[src/rtl/game_status_tracker.sv]
// game_status_tracker: per-level gameplay status for the screen-phase controller.
// Turns gameplay events and the frame tick into mario_alive / game_end, and owns
// the lives count, the BCD level timer, and the death / invulnerability windows.
module game_status_tracker #(
  parameter int unsigned  START_LIVES     = 3,
  parameter logic [11:0]  START_TIME      = 12'h400,
  parameter int unsigned  FRAMES_PER_TICK = 24,
  parameter int unsigned  DEATH_FRAMES    = 120,
  parameter int unsigned  INVULN_FRAMES   = 90
) (
  input  logic        CLK,
  input  logic        RESET,
  input  logic        frame_tick,
  input  logic        game_active,
  input  logic        enemy_hit,
  input  logic        powered,
  input  logic        pit_fall,
  input  logic        flag_reached,
  output logic        mario_alive,
  output logic        game_end,
  output logic [2:0]  lives,
  output logic [11:0] time_bcd,
  output logic        death_anim,
  output logic        invuln,
  output logic        shrink,
  output logic        respawn
);

  localparam int unsigned CW = 16;
  localparam logic [CW-1:0] FPT_C   = CW'(FRAMES_PER_TICK);
  localparam logic [CW-1:0] DEATH_C = CW'(DEATH_FRAMES);
  localparam logic [CW-1:0] INV_C   = CW'(INVULN_FRAMES);
  localparam logic [2:0]    LIVES_C = 3'(START_LIVES);

  typedef enum logic [2:0] {
    ST_IDLE    = 3'd0,
    ST_RUN     = 3'd1,
    ST_INVULN  = 3'd2,
    ST_DYING   = 3'd3,
    ST_RESPAWN = 3'd4,
    ST_CLEAR   = 3'd5,
    ST_OVER    = 3'd6
  } state_t;

  state_t        state_q, state_d;
  logic [CW-1:0] tcnt_q, tcnt_d;   // frames toward the next timer decrement
  logic [CW-1:0] pcnt_q, pcnt_d;   // frames spent in INVULN or DYING
  logic [11:0]   time_q, time_d;
  logic [2:0]    lives_q, lives_d;
  logic          shrink_d;
  logic          alive_q, end_q, anim_q, inv_q, shrink_q, resp_q;

  // Three-digit BCD decrement with borrow chain, saturating at 000.
  function automatic logic [11:0] bcd_dec(input logic [11:0] v);
    logic [11:0] r;
    r = v;
    if (v == 12'h000) begin
      r = 12'h000;
    end else if (v[3:0] != 4'd0) begin
      r[3:0] = v[3:0] - 4'd1;
    end else begin
      r[3:0] = 4'd9;
      if (v[7:4] != 4'd0) begin
        r[7:4] = v[7:4] - 4'd1;
      end else begin
        r[7:4]  = 4'd9;
        r[11:8] = v[11:8] - 4'd1;
      end
    end
    return r;
  endfunction

  // Next-state, counter, timer and lives logic; events beat a same-cycle tick.
  always_comb begin
    state_d  = state_q;
    tcnt_d   = tcnt_q;
    pcnt_d   = pcnt_q;
    time_d   = time_q;
    lives_d  = lives_q;
    shrink_d = 1'b0;
    case (state_q)
      ST_IDLE: begin
        lives_d = LIVES_C;
        time_d  = START_TIME;
        tcnt_d  = {CW{1'b0}};
        pcnt_d  = {CW{1'b0}};
        if (game_active) begin
          state_d = ST_RUN;
        end else begin
          state_d = ST_IDLE;
        end
      end
      ST_RUN, ST_INVULN: begin
        if (!game_active) begin
          state_d = state_q;            // paused: everything frozen
        end else if (flag_reached) begin
          state_d = ST_CLEAR;
          tcnt_d  = {CW{1'b0}};
          pcnt_d  = {CW{1'b0}};
        end else if (pit_fall) begin
          state_d = ST_DYING;
          tcnt_d  = {CW{1'b0}};
          pcnt_d  = {CW{1'b0}};
        end else if (enemy_hit && (state_q == ST_RUN)) begin
          if (powered) begin
            shrink_d = 1'b1;
            state_d  = ST_INVULN;
          end else begin
            state_d  = ST_DYING;
          end
          tcnt_d = {CW{1'b0}};
          pcnt_d = {CW{1'b0}};
        end else if (time_q == 12'h000) begin
          state_d = ST_DYING;
          tcnt_d  = {CW{1'b0}};
          pcnt_d  = {CW{1'b0}};
        end else if (frame_tick) begin
          if (tcnt_q + 16'd1 == FPT_C) begin
            tcnt_d = {CW{1'b0}};
            time_d = bcd_dec(time_q);
          end else begin
            tcnt_d = tcnt_q + 16'd1;
          end
          if (state_q == ST_INVULN) begin
            if (pcnt_q + 16'd1 == INV_C) begin
              state_d = ST_RUN;
              pcnt_d  = {CW{1'b0}};
            end else begin
              pcnt_d  = pcnt_q + 16'd1;
            end
          end else begin
            pcnt_d = pcnt_q;
          end
        end else begin
          state_d = state_q;
        end
      end
      ST_DYING: begin
        if (frame_tick) begin
          if (pcnt_q + 16'd1 == DEATH_C) begin
            lives_d = lives_q - 3'd1;
            pcnt_d  = {CW{1'b0}};
            if (lives_q == 3'd1) begin
              state_d = ST_OVER;
            end else begin
              state_d = ST_RESPAWN;
              time_d  = START_TIME;
              tcnt_d  = {CW{1'b0}};
            end
          end else begin
            pcnt_d = pcnt_q + 16'd1;
          end
        end else begin
          state_d = ST_DYING;
        end
      end
      ST_RESPAWN: begin
        state_d = ST_RUN;
      end
      ST_CLEAR: begin
        state_d = ST_CLEAR;
      end
      ST_OVER: begin
        state_d = ST_OVER;
        lives_d = 3'd0;
      end
      default: begin
        state_d = ST_IDLE;
      end
    endcase
  end

  // State, counters and registered outputs; RESET wins in every state.
  always_ff @(posedge CLK) begin
    if (RESET) begin
      state_q  <= ST_IDLE;
      tcnt_q   <= {CW{1'b0}};
      pcnt_q   <= {CW{1'b0}};
      time_q   <= START_TIME;
      lives_q  <= LIVES_C;
      alive_q  <= 1'b1;
      end_q    <= 1'b0;
      anim_q   <= 1'b0;
      inv_q    <= 1'b0;
      shrink_q <= 1'b0;
      resp_q   <= 1'b0;
    end else begin
      state_q  <= state_d;
      tcnt_q   <= tcnt_d;
      pcnt_q   <= pcnt_d;
      time_q   <= time_d;
      lives_q  <= lives_d;
      alive_q  <= (state_d != ST_OVER);
      end_q    <= (state_d == ST_CLEAR);
      anim_q   <= (state_d == ST_DYING);
      inv_q    <= (state_d == ST_INVULN);
      shrink_q <= shrink_d;
      resp_q   <= (state_d == ST_RESPAWN);
    end
  end

  assign mario_alive = alive_q;
  assign game_end    = end_q;
  assign lives       = lives_q;
  assign time_bcd    = time_q;
  assign death_anim  = anim_q;
  assign invuln      = inv_q;
  assign shrink      = shrink_q;
  assign respawn     = resp_q;

endmodule

[config.mk]
export PLATFORM = ihp-sg13g2
export DESIGN_NAME = game_status_tracker
export DESIGN_NICKNAME = d
export VERILOG_FILES = /design/src/rtl/game_status_tracker.sv
export SDC_FILE = /design/constraint.sdc
export NUM_CORES = 1
export LEC_CHECK = 0
export BUFFER_PORTS_ARGS = -buffer_cell sg13g2_buf_4
export CAP_MARGIN = 0
export CORE_MARGIN = 22
export CORE_UTILIZATION = 55
export CTS_CLUSTER_DIAMETER = 100
export CTS_CLUSTER_SIZE = 5
export DETAILED_ROUTE_END_ITERATION = 10
export HOLD_SLACK_MARGIN = 0.15
export MAX_ROUTING_LAYER = Metal4
export PLACE_DENSITY = 0.83
export SYNTH_ARGS = -nofsm -noshare
export SYNTH_HDL_FRONTEND = slang
export SYNTH_SLANG_ARGS = --single-unit
[constraint.sdc]
create_clock -name CLK -period 1.4 [get_ports CLK]
set_input_delay 0.14 -clock CLK [delete_from_list [all_inputs] [get_ports CLK]]
set_output_delay 0.14 -clock CLK [all_outputs]
set_load 0.03 [all_outputs]
### Word-level counts from Yosys, hierarchy flattened

Cells that the tools add are included.

* equality and inequality tests: 29
* multiplexer cells: 55
* $add $sub $neg: 6
* reductions and logical operators: 15
* bitwise logic cells: 3

Operator list (number)
* $mux W16: 20
* $mux W12: 10
* $pmux W16 S3: 2
* $mux W3: 12
* $pmux W12 S3: 1
* $add A16 B1 Y16 const B: 2
* $eq A16 B7 Y1 const B: 2
* $ne A2 B2 Y1 const B: 12
* $pmux W3 S6: 1
* $eq A16 B5 Y1 const B: 1
* $eq A3 B3 Y1 const B: 5
* $reduce_and A13 Y1: 1
* $eq A3 B2 Y1 const B: 4
* $logic_not A12 Y1: 1
* $mux W4: 3
* $ne A6 B6 Y1 const B: 2
* $reduce_and A12 Y1: 1
* $sub A4 B1 Y4 const B: 3
* $reduce_and A11 Y1: 1
* $pmux W3 S3: 1
* $mux W8: 1
* $reduce_bool A4 Y1: 2
* $eq A3 B1 Y1 const B: 2
* $reduce_and A6 Y1: 1
* 12 further kinds: 17

* register bits: 56
* output and inout bits: 21

### Longest topological paths before layout

Gate-level depths: netlist (run 1).

* word-level depth: 12
* mapped depth: 10
* mapped depth without buffers: 6

### Worst setup path before layout (run 1)

Ideal clock, no wire load.

* path kind: register to register
* start point: register time_q[7], in the netlist time_bcd[7]
* end point: register pcnt_q[10]
* path slack: -0.076 ns
* arrival time: 1.351 ns
* period minus slack after synthesis: 1.476 ns
* cell stages (with the launch flop): 8
* cells stage by stage: dfrbpq_1 nor4_2 nand4_1 a221oi_1 a21oi_2 buf_8 or4_1 a21oi_2

* longest elaborated chain between the ends: 7

Ends and longest elaborated chain
* start: declaration: line 48 `logic [11:0] time_q, time_d;`
* start signal: assignment: line 191 `time_q <= time_d;`
* $logic_not A12 Y1 *: line 113 `end else if (time_q == 12'h000) begin`
* $mux W16: line 113
* $mux W16: line 104 `end else if (enemy_hit && (state_q == ST_RUN)) begin`
* $mux W16: line 100 `end else if (pit_fall) begin`
* $mux W16: line 96 `end else if (flag_reached) begin`
* $mux W16: line 94 `if (!game_active) begin`
* $pmux W16 S3: line 81 `case (state_q)`
* end signal: assignment: line 178 `pcnt_q <= {CW{1'b0}};`
* end signal: assignment: line 190 `pcnt_q <= pcnt_d;`
* end: declaration: line 47 `logic [CW-1:0] pcnt_q, pcnt_d;`

Every way passes the cells marked *; elsewhere a longest branch is shown, timed or not. The select of a mux whose other input is x is not followed.
A chain may end at the register's enable or synchronous reset.

### Final worst setup path (run 1)

* start point: register time_q[6], in the netlist time_bcd[6]
* end point: register tcnt_q[12]

* longest elaborated chain between the ends: 7

Ends and longest elaborated chain
* $logic_not A12 Y1 *: line 113
* $mux W16: line 113
* $mux W16: line 104
* $mux W16: line 100
* $mux W16: line 96
* $mux W16: line 94
* $pmux W16 S3: line 81
* end signal: assignment: line 177 `tcnt_q <= {CW{1'b0}};`
* end signal: assignment: line 189 `tcnt_q <= tcnt_d;`
* end: declaration: line 46 `logic [CW-1:0] tcnt_q, tcnt_d;`

Marks and branches as above.

==> flow_summary_export.csv, run 1 <==
group,metric,value,unit
yosys,synth_top_area_cell,"dfrbpq_1",
cells_and_area,areaGrowthSynthToFinish,31.41,%
placement,preCtsSetupSlack,-0.07952,ns
sta,fmaxAchievable,0.6544,GHz
clock_tree,path_clk_slew,0.05,ns
pwr,leakagePower,0.2641,uW
floorplan,fp.dieArea,24740,sq um
clock_tree,clock_sinks,56,
worst_setup_path,cp-end-kind,"flop",
yosys,seq_area_frac_synth,38.87,%
floorplan,boundaryPins,29,
global_route,grt_start_max_net_pins,9,
yosys,synthDistinctLibCells,36,
yosys,ys_ff_latch,56,
floorplan,nWellTaps,0,
global_route,grt_pass1_vias,4222,
clock_tree,clk_latency,0.25,ns
clock_tree,cts_tree,"built",
yosys,netlist.area_leader.share,38.87,%
cells_and_area,num_antenna_cells,0,
sta,worst_slew_margin_rel,86.98,%
yosys,synth_most_common_cell,"dfrbpq_1",
yosys,synth_commonest_cells,"dfrbpq_1 (56), a21oi_1 (54), nor2_1 (46), o21ai_1 (46), nand2_1 (32)",
yosys,synth_top_flop_cell,"dfrbpq_1",
route,via_count,4654,
route,wl_per_cell,24.61,um
route,postRouteAntennaNets,0,
yosys,synth_cells,504,
yosys,syn_area,7058,sq um
cells_and_area,multi_input_area,3946,sq um
global_route,grt_overflow,0,
route,drt-initial-drc-count,446,
pwr,powerDensity,354.5,nW/um^2
clock_tree,root_buffer,"buf_4",
outcome,status,"finished, violations left",
cells_and_area,nFillCells,496,
clock_tree,cts_buffer_depth,2,
sta,setup_viol,37,
route,dr.pass1.iters,5,
sta,fin_crit,1.528,ns
route,drc_errors,0,
floorplan,core_area,12370,sq um
placement,dpl.hpwl,11250,um
global_route,grt_pass1_wl,24740,um
placement,port_buffers,28,
worst_setup_path,startpoint_type,"flop",
sta,hold_violations,0,
outcome,violations,"setup timing",
global_route,antenna_found_initial,0,
cells_and_area,drive_above_1_share,20.65,%
worst_setup_path,required,1.53,ns
clock_tree,cts.htree.levels,3,
pwr,ir_worst_vdd,3.525,mV
worst_setup_path,crit_fanout,8,
route,avgViaCountPerCell,6.583,
yosys,syn_avg_cell_area,14.00,sq um
cells_and_area,finish.utilization,75.01,%
placement,place.gp.congestion,0.5977,
floorplan,start_util,57.08,%
worst_setup_path,critPathKind,"flop to flop",
clock_tree,numCtsBuffers,9,
sta,fin_ws,-0.1282,ns
hold_path,min_path_type,"input pin to flop",
sta,rsz0062_at_grt,"true",
global_route,grtUsageTotal,11.82,%
cells_and_area,layout.nets,711,
floorplan,fp.dieH,157.3,um
sta,drv_fanout,0,
yosys,synth_area_leaders,"dfrbpq_1 (39%), a21oi_1 (6.9%), o21ai_1 (5.9%)",
sta,tightest_slew,0.3264,ns
route,route.final.wire_length,17400,um
cells_and_area,seqCellArea,2778,sq um
sta,report.final.slew_viol_count,0,
yosys,yosysWarnings,1,
floorplan,die_w,157.3,um
sta,post-route-period-util,109.2,%
run,timing.max_cap.violations,0,
floorplan,num_rows,29,
sta,fin_skew,0.008708,ns
worst_setup_path,worst_ep_arrival_time,1.66,ns
==> cells in the final DEF, fill, tap and decap left out, drive strengths merged, types with 15 or more instances in the layout <==
cell type,netlist,routed
nor2,46,46
buf,46,191
nor2b,17,17
inv,21,21
nor4,15,15
nand2,35,35
nand4,27,27
o21ai,46,46
nor3,20,20
tiehi,1,56
dfrbpq,56,56
a21oi,57,57
nand3,23,23
==> repair_timing <==
item | CTS | global route
pin swaps | 26 | 74
setup endpoints to repair | 34 | 53
hold endpoints to repair | 3 | 0
hold buffers | 3 | 0
resized for setup | 10 | 74
setup buffers | 11 | 36
==> registers in the layout (all words and copies together), names as in the netlist <==
name	cells
pcnt_q	16
invuln	1
game_end	1
state_q	3
shrink	1
lives	3
mario_alive	1
tcnt_q	16
time_bcd	12
respawn	1
death_anim	1
==> per-layer routing <==
metal	share of wire, %	wire length [um]	up-vias	global-route usage [%]
Metal5	0	0	-	-
Metal4	10	1775	0	0.4929
Metal3	39	6769	348	12.32
Metal1	-	-	2200	-
Metal2	51	8857	2106	22.50
==> critical path, cell delays in order (launching register included) <==
cell and delay [ns]:
dfrbpq_2 0.20, nor4_2 0.18, nand4_1 0.15, buf_2 0.13
nand4_1 0.08, buf_8 0.10, buf_1 0.10, buf_4 0.13
buf_8 0.09, nor2_1 0.04, o21ai_1 0.13, a21oi_2 0.09
==> through the flow <==
| stage | power (uW) | setup TNS (ns) | cells | hold slack, ns | area [sq um] |
|---|---|---|---|---|---|
| floorplan | 2437 | -0.009227 | 559 | 0.2993 | 7470 |
| global placement | 2533 | -0.3941 | 645 | 0.3036 | 8295 |
| detailed placement | 2545 | -1.003 | 645 | 0.3042 | 8295 |
| CTS | 3198 | -0.07906 | 674 | 0.2162 | 8653 |
| global route | 3379 | -4.057 | 707 | 0.2179 | 9275 |
| finish | 3288 | -2.063 | 707 | 0.2299 | 9275 |
==> layout make-up <==
type / count / share of cell area [%]
Timing Repair Buffer: 179 / 20.01
Tie cell: 56 / 4.382
Multi-Input combinational cell: 380 / 42.55
Clock buffer: 15 / 1.878
Inverter: 21 / 1.232
Sequential cell: 56 / 29.95
==> where the power goes <==
group          internal (uW)  switching [uW]
Sequential              2150            6.56
Combinational            202             263
Clock                    286             376
Total                   2640             645
==> path summary, 6_finish.rpt <==
kind	startpoint	to	slack, ns	depth (start not counted)
max reg2reg	time_bcd[6]	tcnt_q[12]	-0.13	11
min	frame_tick	tcnt_q[0]	0.23	5
max	time_bcd[6]	tcnt_q[12]	-0.13	11
min reg2reg	tcnt_q[2]	tcnt_q[2]	0.34	2
==> kinds of logic after synthesis <==
logic type	Yosys count	share of synthesized area [%]
other	1	0.1028
DFF	56	38.87
buffers and inverters	67	7.867
xor gates and xnor gates	2	0.4113
muxes	3	0.7713
AOI/OAI and AO/OA	129	17.99
and+or+nand+nor	246	33.99
Power figures use the tool's default switching activity.
==> inputs of run 2 (changes only) <==
--- a/config.mk
+++ b/config.mk
@@ -5,16 +5,18 @@
 export SDC_FILE = /design/constraint.sdc
 export NUM_CORES = 1
 export LEC_CHECK = 0
+export ABC_AREA = 1
 export BUFFER_PORTS_ARGS = -buffer_cell sg13g2_buf_4
 export CAP_MARGIN = 0
 export CORE_MARGIN = 22
-export CORE_UTILIZATION = 55
+export CORE_UTILIZATION = 54
 export CTS_CLUSTER_DIAMETER = 100
 export CTS_CLUSTER_SIZE = 5
 export DETAILED_ROUTE_END_ITERATION = 10
 export HOLD_SLACK_MARGIN = 0.15
 export MAX_ROUTING_LAYER = Metal4
 export PLACE_DENSITY = 0.83
+export SKIP_LAST_GASP = 1
 export SYNTH_ARGS = -nofsm -noshare
 export SYNTH_HDL_FRONTEND = slang
 export SYNTH_SLANG_ARGS = --single-unit
==> run 2 against run 1 <==
The run still ends with setup timing unresolved; power is 32% higher; core utilization is 7.3 points higher; wire length is 2.1% lower; synthesized cell count is 8.1% lower.
==> flow_summary_export.csv, run 2 <==
group,metric,value,unit
cells_and_area,final_cell_mix,"buf_1 (202), nand2_1 (57), tiehi (56), dfrbpq_1 (47), inv_1 (45)",
clock_tree,cts.htree.levels,3,
yosys,synth_cells,463,
sta,fmaxAchievable,0.4013,GHz
floorplan,num_rows,28,
run,timing.max_cap.violations,0,
yosys,synth_xor_area_share,3.506,%
cells_and_area,drive_above_1_share,22.61,%
cells_and_area,nFillCells,416,
hold_path,min_path_type,"input pin to flop",
route,dr.pass1.iters,5,
route,wl_metal3,5760,um
sta,report.final.slew_viol_count,0,
route,postRouteAntennaNets,0,
yosys,yosysWarnings,1,
yosys,synth_comb_area_leader,"simple AND/OR/NAND/NOR gates",
floorplan,boundaryPins,29,
route,metal2_length,8587,um
placement,dpl.hpwl,10220,um
sta,fin_skew,0.006543,ns
sta,worst_slew_margin_rel,89.77,%
clock_tree,path_clk_slew,0.05,ns
floorplan,die_w,151.2,um
placement,port_buffers,28,
yosys,synth_top_flop_cell,"dfrbpq_1",
worst_setup_path,crit_end,"time_bcd[0]",
yosys,synthDistinctLibCells,29,
worst_setup_path,critPathKind,"flop to flop",
route,avgViaCountPerCell,5.826,
sta,hold_slack,0.2346,ns
worst_setup_path,cp-end-kind,"flop",
cells_and_area,areaGrowthSynthToFinish,50.16,%
sta,tightest_slew,0.2564,ns
global_route,grt_overflow,0,
yosys,synth_compound_area_share,11.89,%
global_route,grt_most_used_layer,"Metal2",
placement,place.gp.congestion,0.6114,
clock_tree,numCtsBuffers,9,
yosys,synthMuxAreaShare,0,%
route,drt-initial-drc-count,471,
global_route,grt_use_metal3,11.22,%
pwr,ir_worst_vdd,8.715,mV
sta,drv_fanout,0,
sta,setup_viol,55,
floorplan,core_area,11330,sq um
worst_setup_path,startpoint_type,"flop",
yosys,syn_avg_cell_area,13.41,sq um
clock_tree,clock_sinks,56,
sta,fin_ws,-1.092,ns
global_route,grtUsagemetal2,27.57,%
worst_setup_path,slowest_delay,0.22,ns
sta,rsz0062_at_grt,"true",
cells_and_area,num_antenna_cells,0,
clock_tree,clk_latency,0.24,ns
route,via_count,4509,
yosys,netlist.area_leader.share,44.17,%
clock_tree,cts_buffer_depth,2,
worst_setup_path,worst_ep_arrival_time,2.60,ns
global_route,grt_start_max_net_pins,9,
yosys,synth_commonest_cells,"nand2_1 (78), nor2_1 (61), dfrbpq_1 (56)",
worst_setup_path,r2r_slack,-1.09,ns
outcome,status,"finished, violations left",
route,route.final.wire_length,17030,um
sta,finalSetupTns,-46.79,ns
yosys,syn_area,6211,sq um
worst_setup_path,regToRegStartpoint,"pcnt_q[1]",
placement,dp.cells,689,
floorplan,fp.dieH,151.2,um
worst_setup_path,path_cells,"nand3_1 > nor3_2 > buf_1 > buf_1 > buf_1 > buf_1 > nor2_1 > nor2_1 > nand2b_1 > nor4_2 > buf_2 > nand3_1 > nand2_2 > nand3_1 > nor2b_2 > buf_2 > nand3_1 > a21oi_1",
floorplan,start_util,54.82,%
cells_and_area,final_cells,774,
route,wl_metal4,2683,um
yosys,synth_top_area_cell,"dfrbpq_1",
cells_and_area,layout.nets,777,
worst_setup_path,required,1.51,ns
global_route,grt_use_metal4,1.034,%
worst_setup_path,ff2ff_path_depth,18,
sta,fin_crit,2.492,ns
cells_and_area,final_cell_area,9326,sq um
worst_setup_path,r2r_end,"time_bcd[0]",
yosys,ys_ff_latch,56,
yosys,synth_area_leaders,"dfrbpq_1 (44%), nand2_1 (9.1%), nor2_1 (7.1%)",
sta,hold_violations,0,
global_route,grt_pass1_vias,4049,
cells_and_area,finish.utilization,82.32,%
placement,place_area,8150,sq um
pwr,powerDensity,466.7,nW/um^2
worst_setup_path,cp-startpoint,"pcnt_q[1]",
sta,post-route-period-util,178.0,%
clock_tree,cts_tree,"built",
worst_setup_path,cp_slowest_cell,"dfrbpq_2",
yosys,synth_most_common_cell,"nand2_1",
clock_tree,root_buffer,"buf_4",
pwr,leakagePower,0.2005,uW
outcome,violations,"setup timing",
cells_and_area,layout_commonest_cell,"buf_1",
global_route,grt_pass1_wl,25380,um
yosys,seq_area_frac_synth,44.17,%
floorplan,fp.dieArea,22880,sq um
route,drc_errors,0,
global_route,antenna_found_initial,0,
worst_setup_path,crit_fanout,6,
global_route,grtUsageTotal,13.07,%
floorplan,nWellTaps,0,
yosys,synthSimpleGateAreaFrac,33.13,%
route,wl_per_cell,22.00,um
-- run 2: cell types whose count changed in the layout (fill, tap and decap cells not counted), sizes merged, moves of 10 or more --
cell / before / now
a21oi: 57 / 46
buf: 191 / 270
inv: 21 / 52
nand2: 35 / 80
nand3: 23 / 34
nand4: 27 / 5
nor2: 46 / 65
nor2b: 17 / 7
o21ai: 46 / 22
or4: 14 / 0
-- run 2: critical path, delay by kind of cell (launching register included) --
| kind | cells | cell delay, ns |
|---|---|---|
| DFF | 1 | 0.22 |
| buffers and inverters | 6 | 0.62 |
| and+or+nand+nor | 11 | 1.43 |
| AOI/OAI and AO/OA | 1 | 0.10 |
-- run 2: power breakdown --
| part | switching [uW] | internal, uW |
|---|---|---|
| clock network | 352 | 293 |
| registers | 53.1 | 2320 |
| logic | 753 | 581 |
-- run 2: timing repair --
item,CTS,global route
pin swaps,40,31
setup buffers,72,34
setup endpoints to repair,55,56
resized for setup,61,36
hold endpoints to repair,5,0
hold buffers,3,0
-- run 2: final cells by class --
class / instances / area, sq um / area share, %
multi-input combinational: 337 / 3386 / 36.30
sequential: 56 / 2760 / 29.59
timing repair buffer: 257 / 2293 / 24.59
tie: 56 / 406.4 / 4.358
inverter: 52 / 299.4 / 3.210
clock buffer: 16 / 181.4 / 1.946
-- run 2: per-layer routing --
metal / part of all wire [%] / up-vias
Metal2: 50 / 1964
Metal5: 0 / -
Metal4: 16 / 0
Metal1: - / 2128
Metal3: 34 / 417
-- run 2: worst min-delay path by stage --
stage / from / end / depth (start not counted)
after global routing: game_active / respawn / 4
after global placement: RESET / death_anim / 2
final: game_active / respawn / 4
after floorplan: RESET / state_q[2] / 1
after detailed placement: RESET / death_anim / 2
after CTS: game_active / respawn / 4
-- run 2: per-stage QoR --
stage | worst slack [ns] | power, uW
global placement | -0.5704 | 3317
CTS | -0.7103 | 4193
detailed placement | -0.7211 | 3356
finish | -1.092 | 4352
floorplan | -0.6496 | 2975
global route | -1.204 | 4519
-- run 2: kinds of logic (layout without fill, tap and decap cells) --
| kind of cell | after synthesis | in the layout |
|---|---|---|
| AOI/OAI and AO/OA | 78 | 78 |
| and+or+nand+nor | 244 | 244 |
| buffers and inverters | 69 | 325 |
| other | 1 | 56 |
| xor gates and xnor gates | 15 | 15 |
| DFF | 56 | 56 |
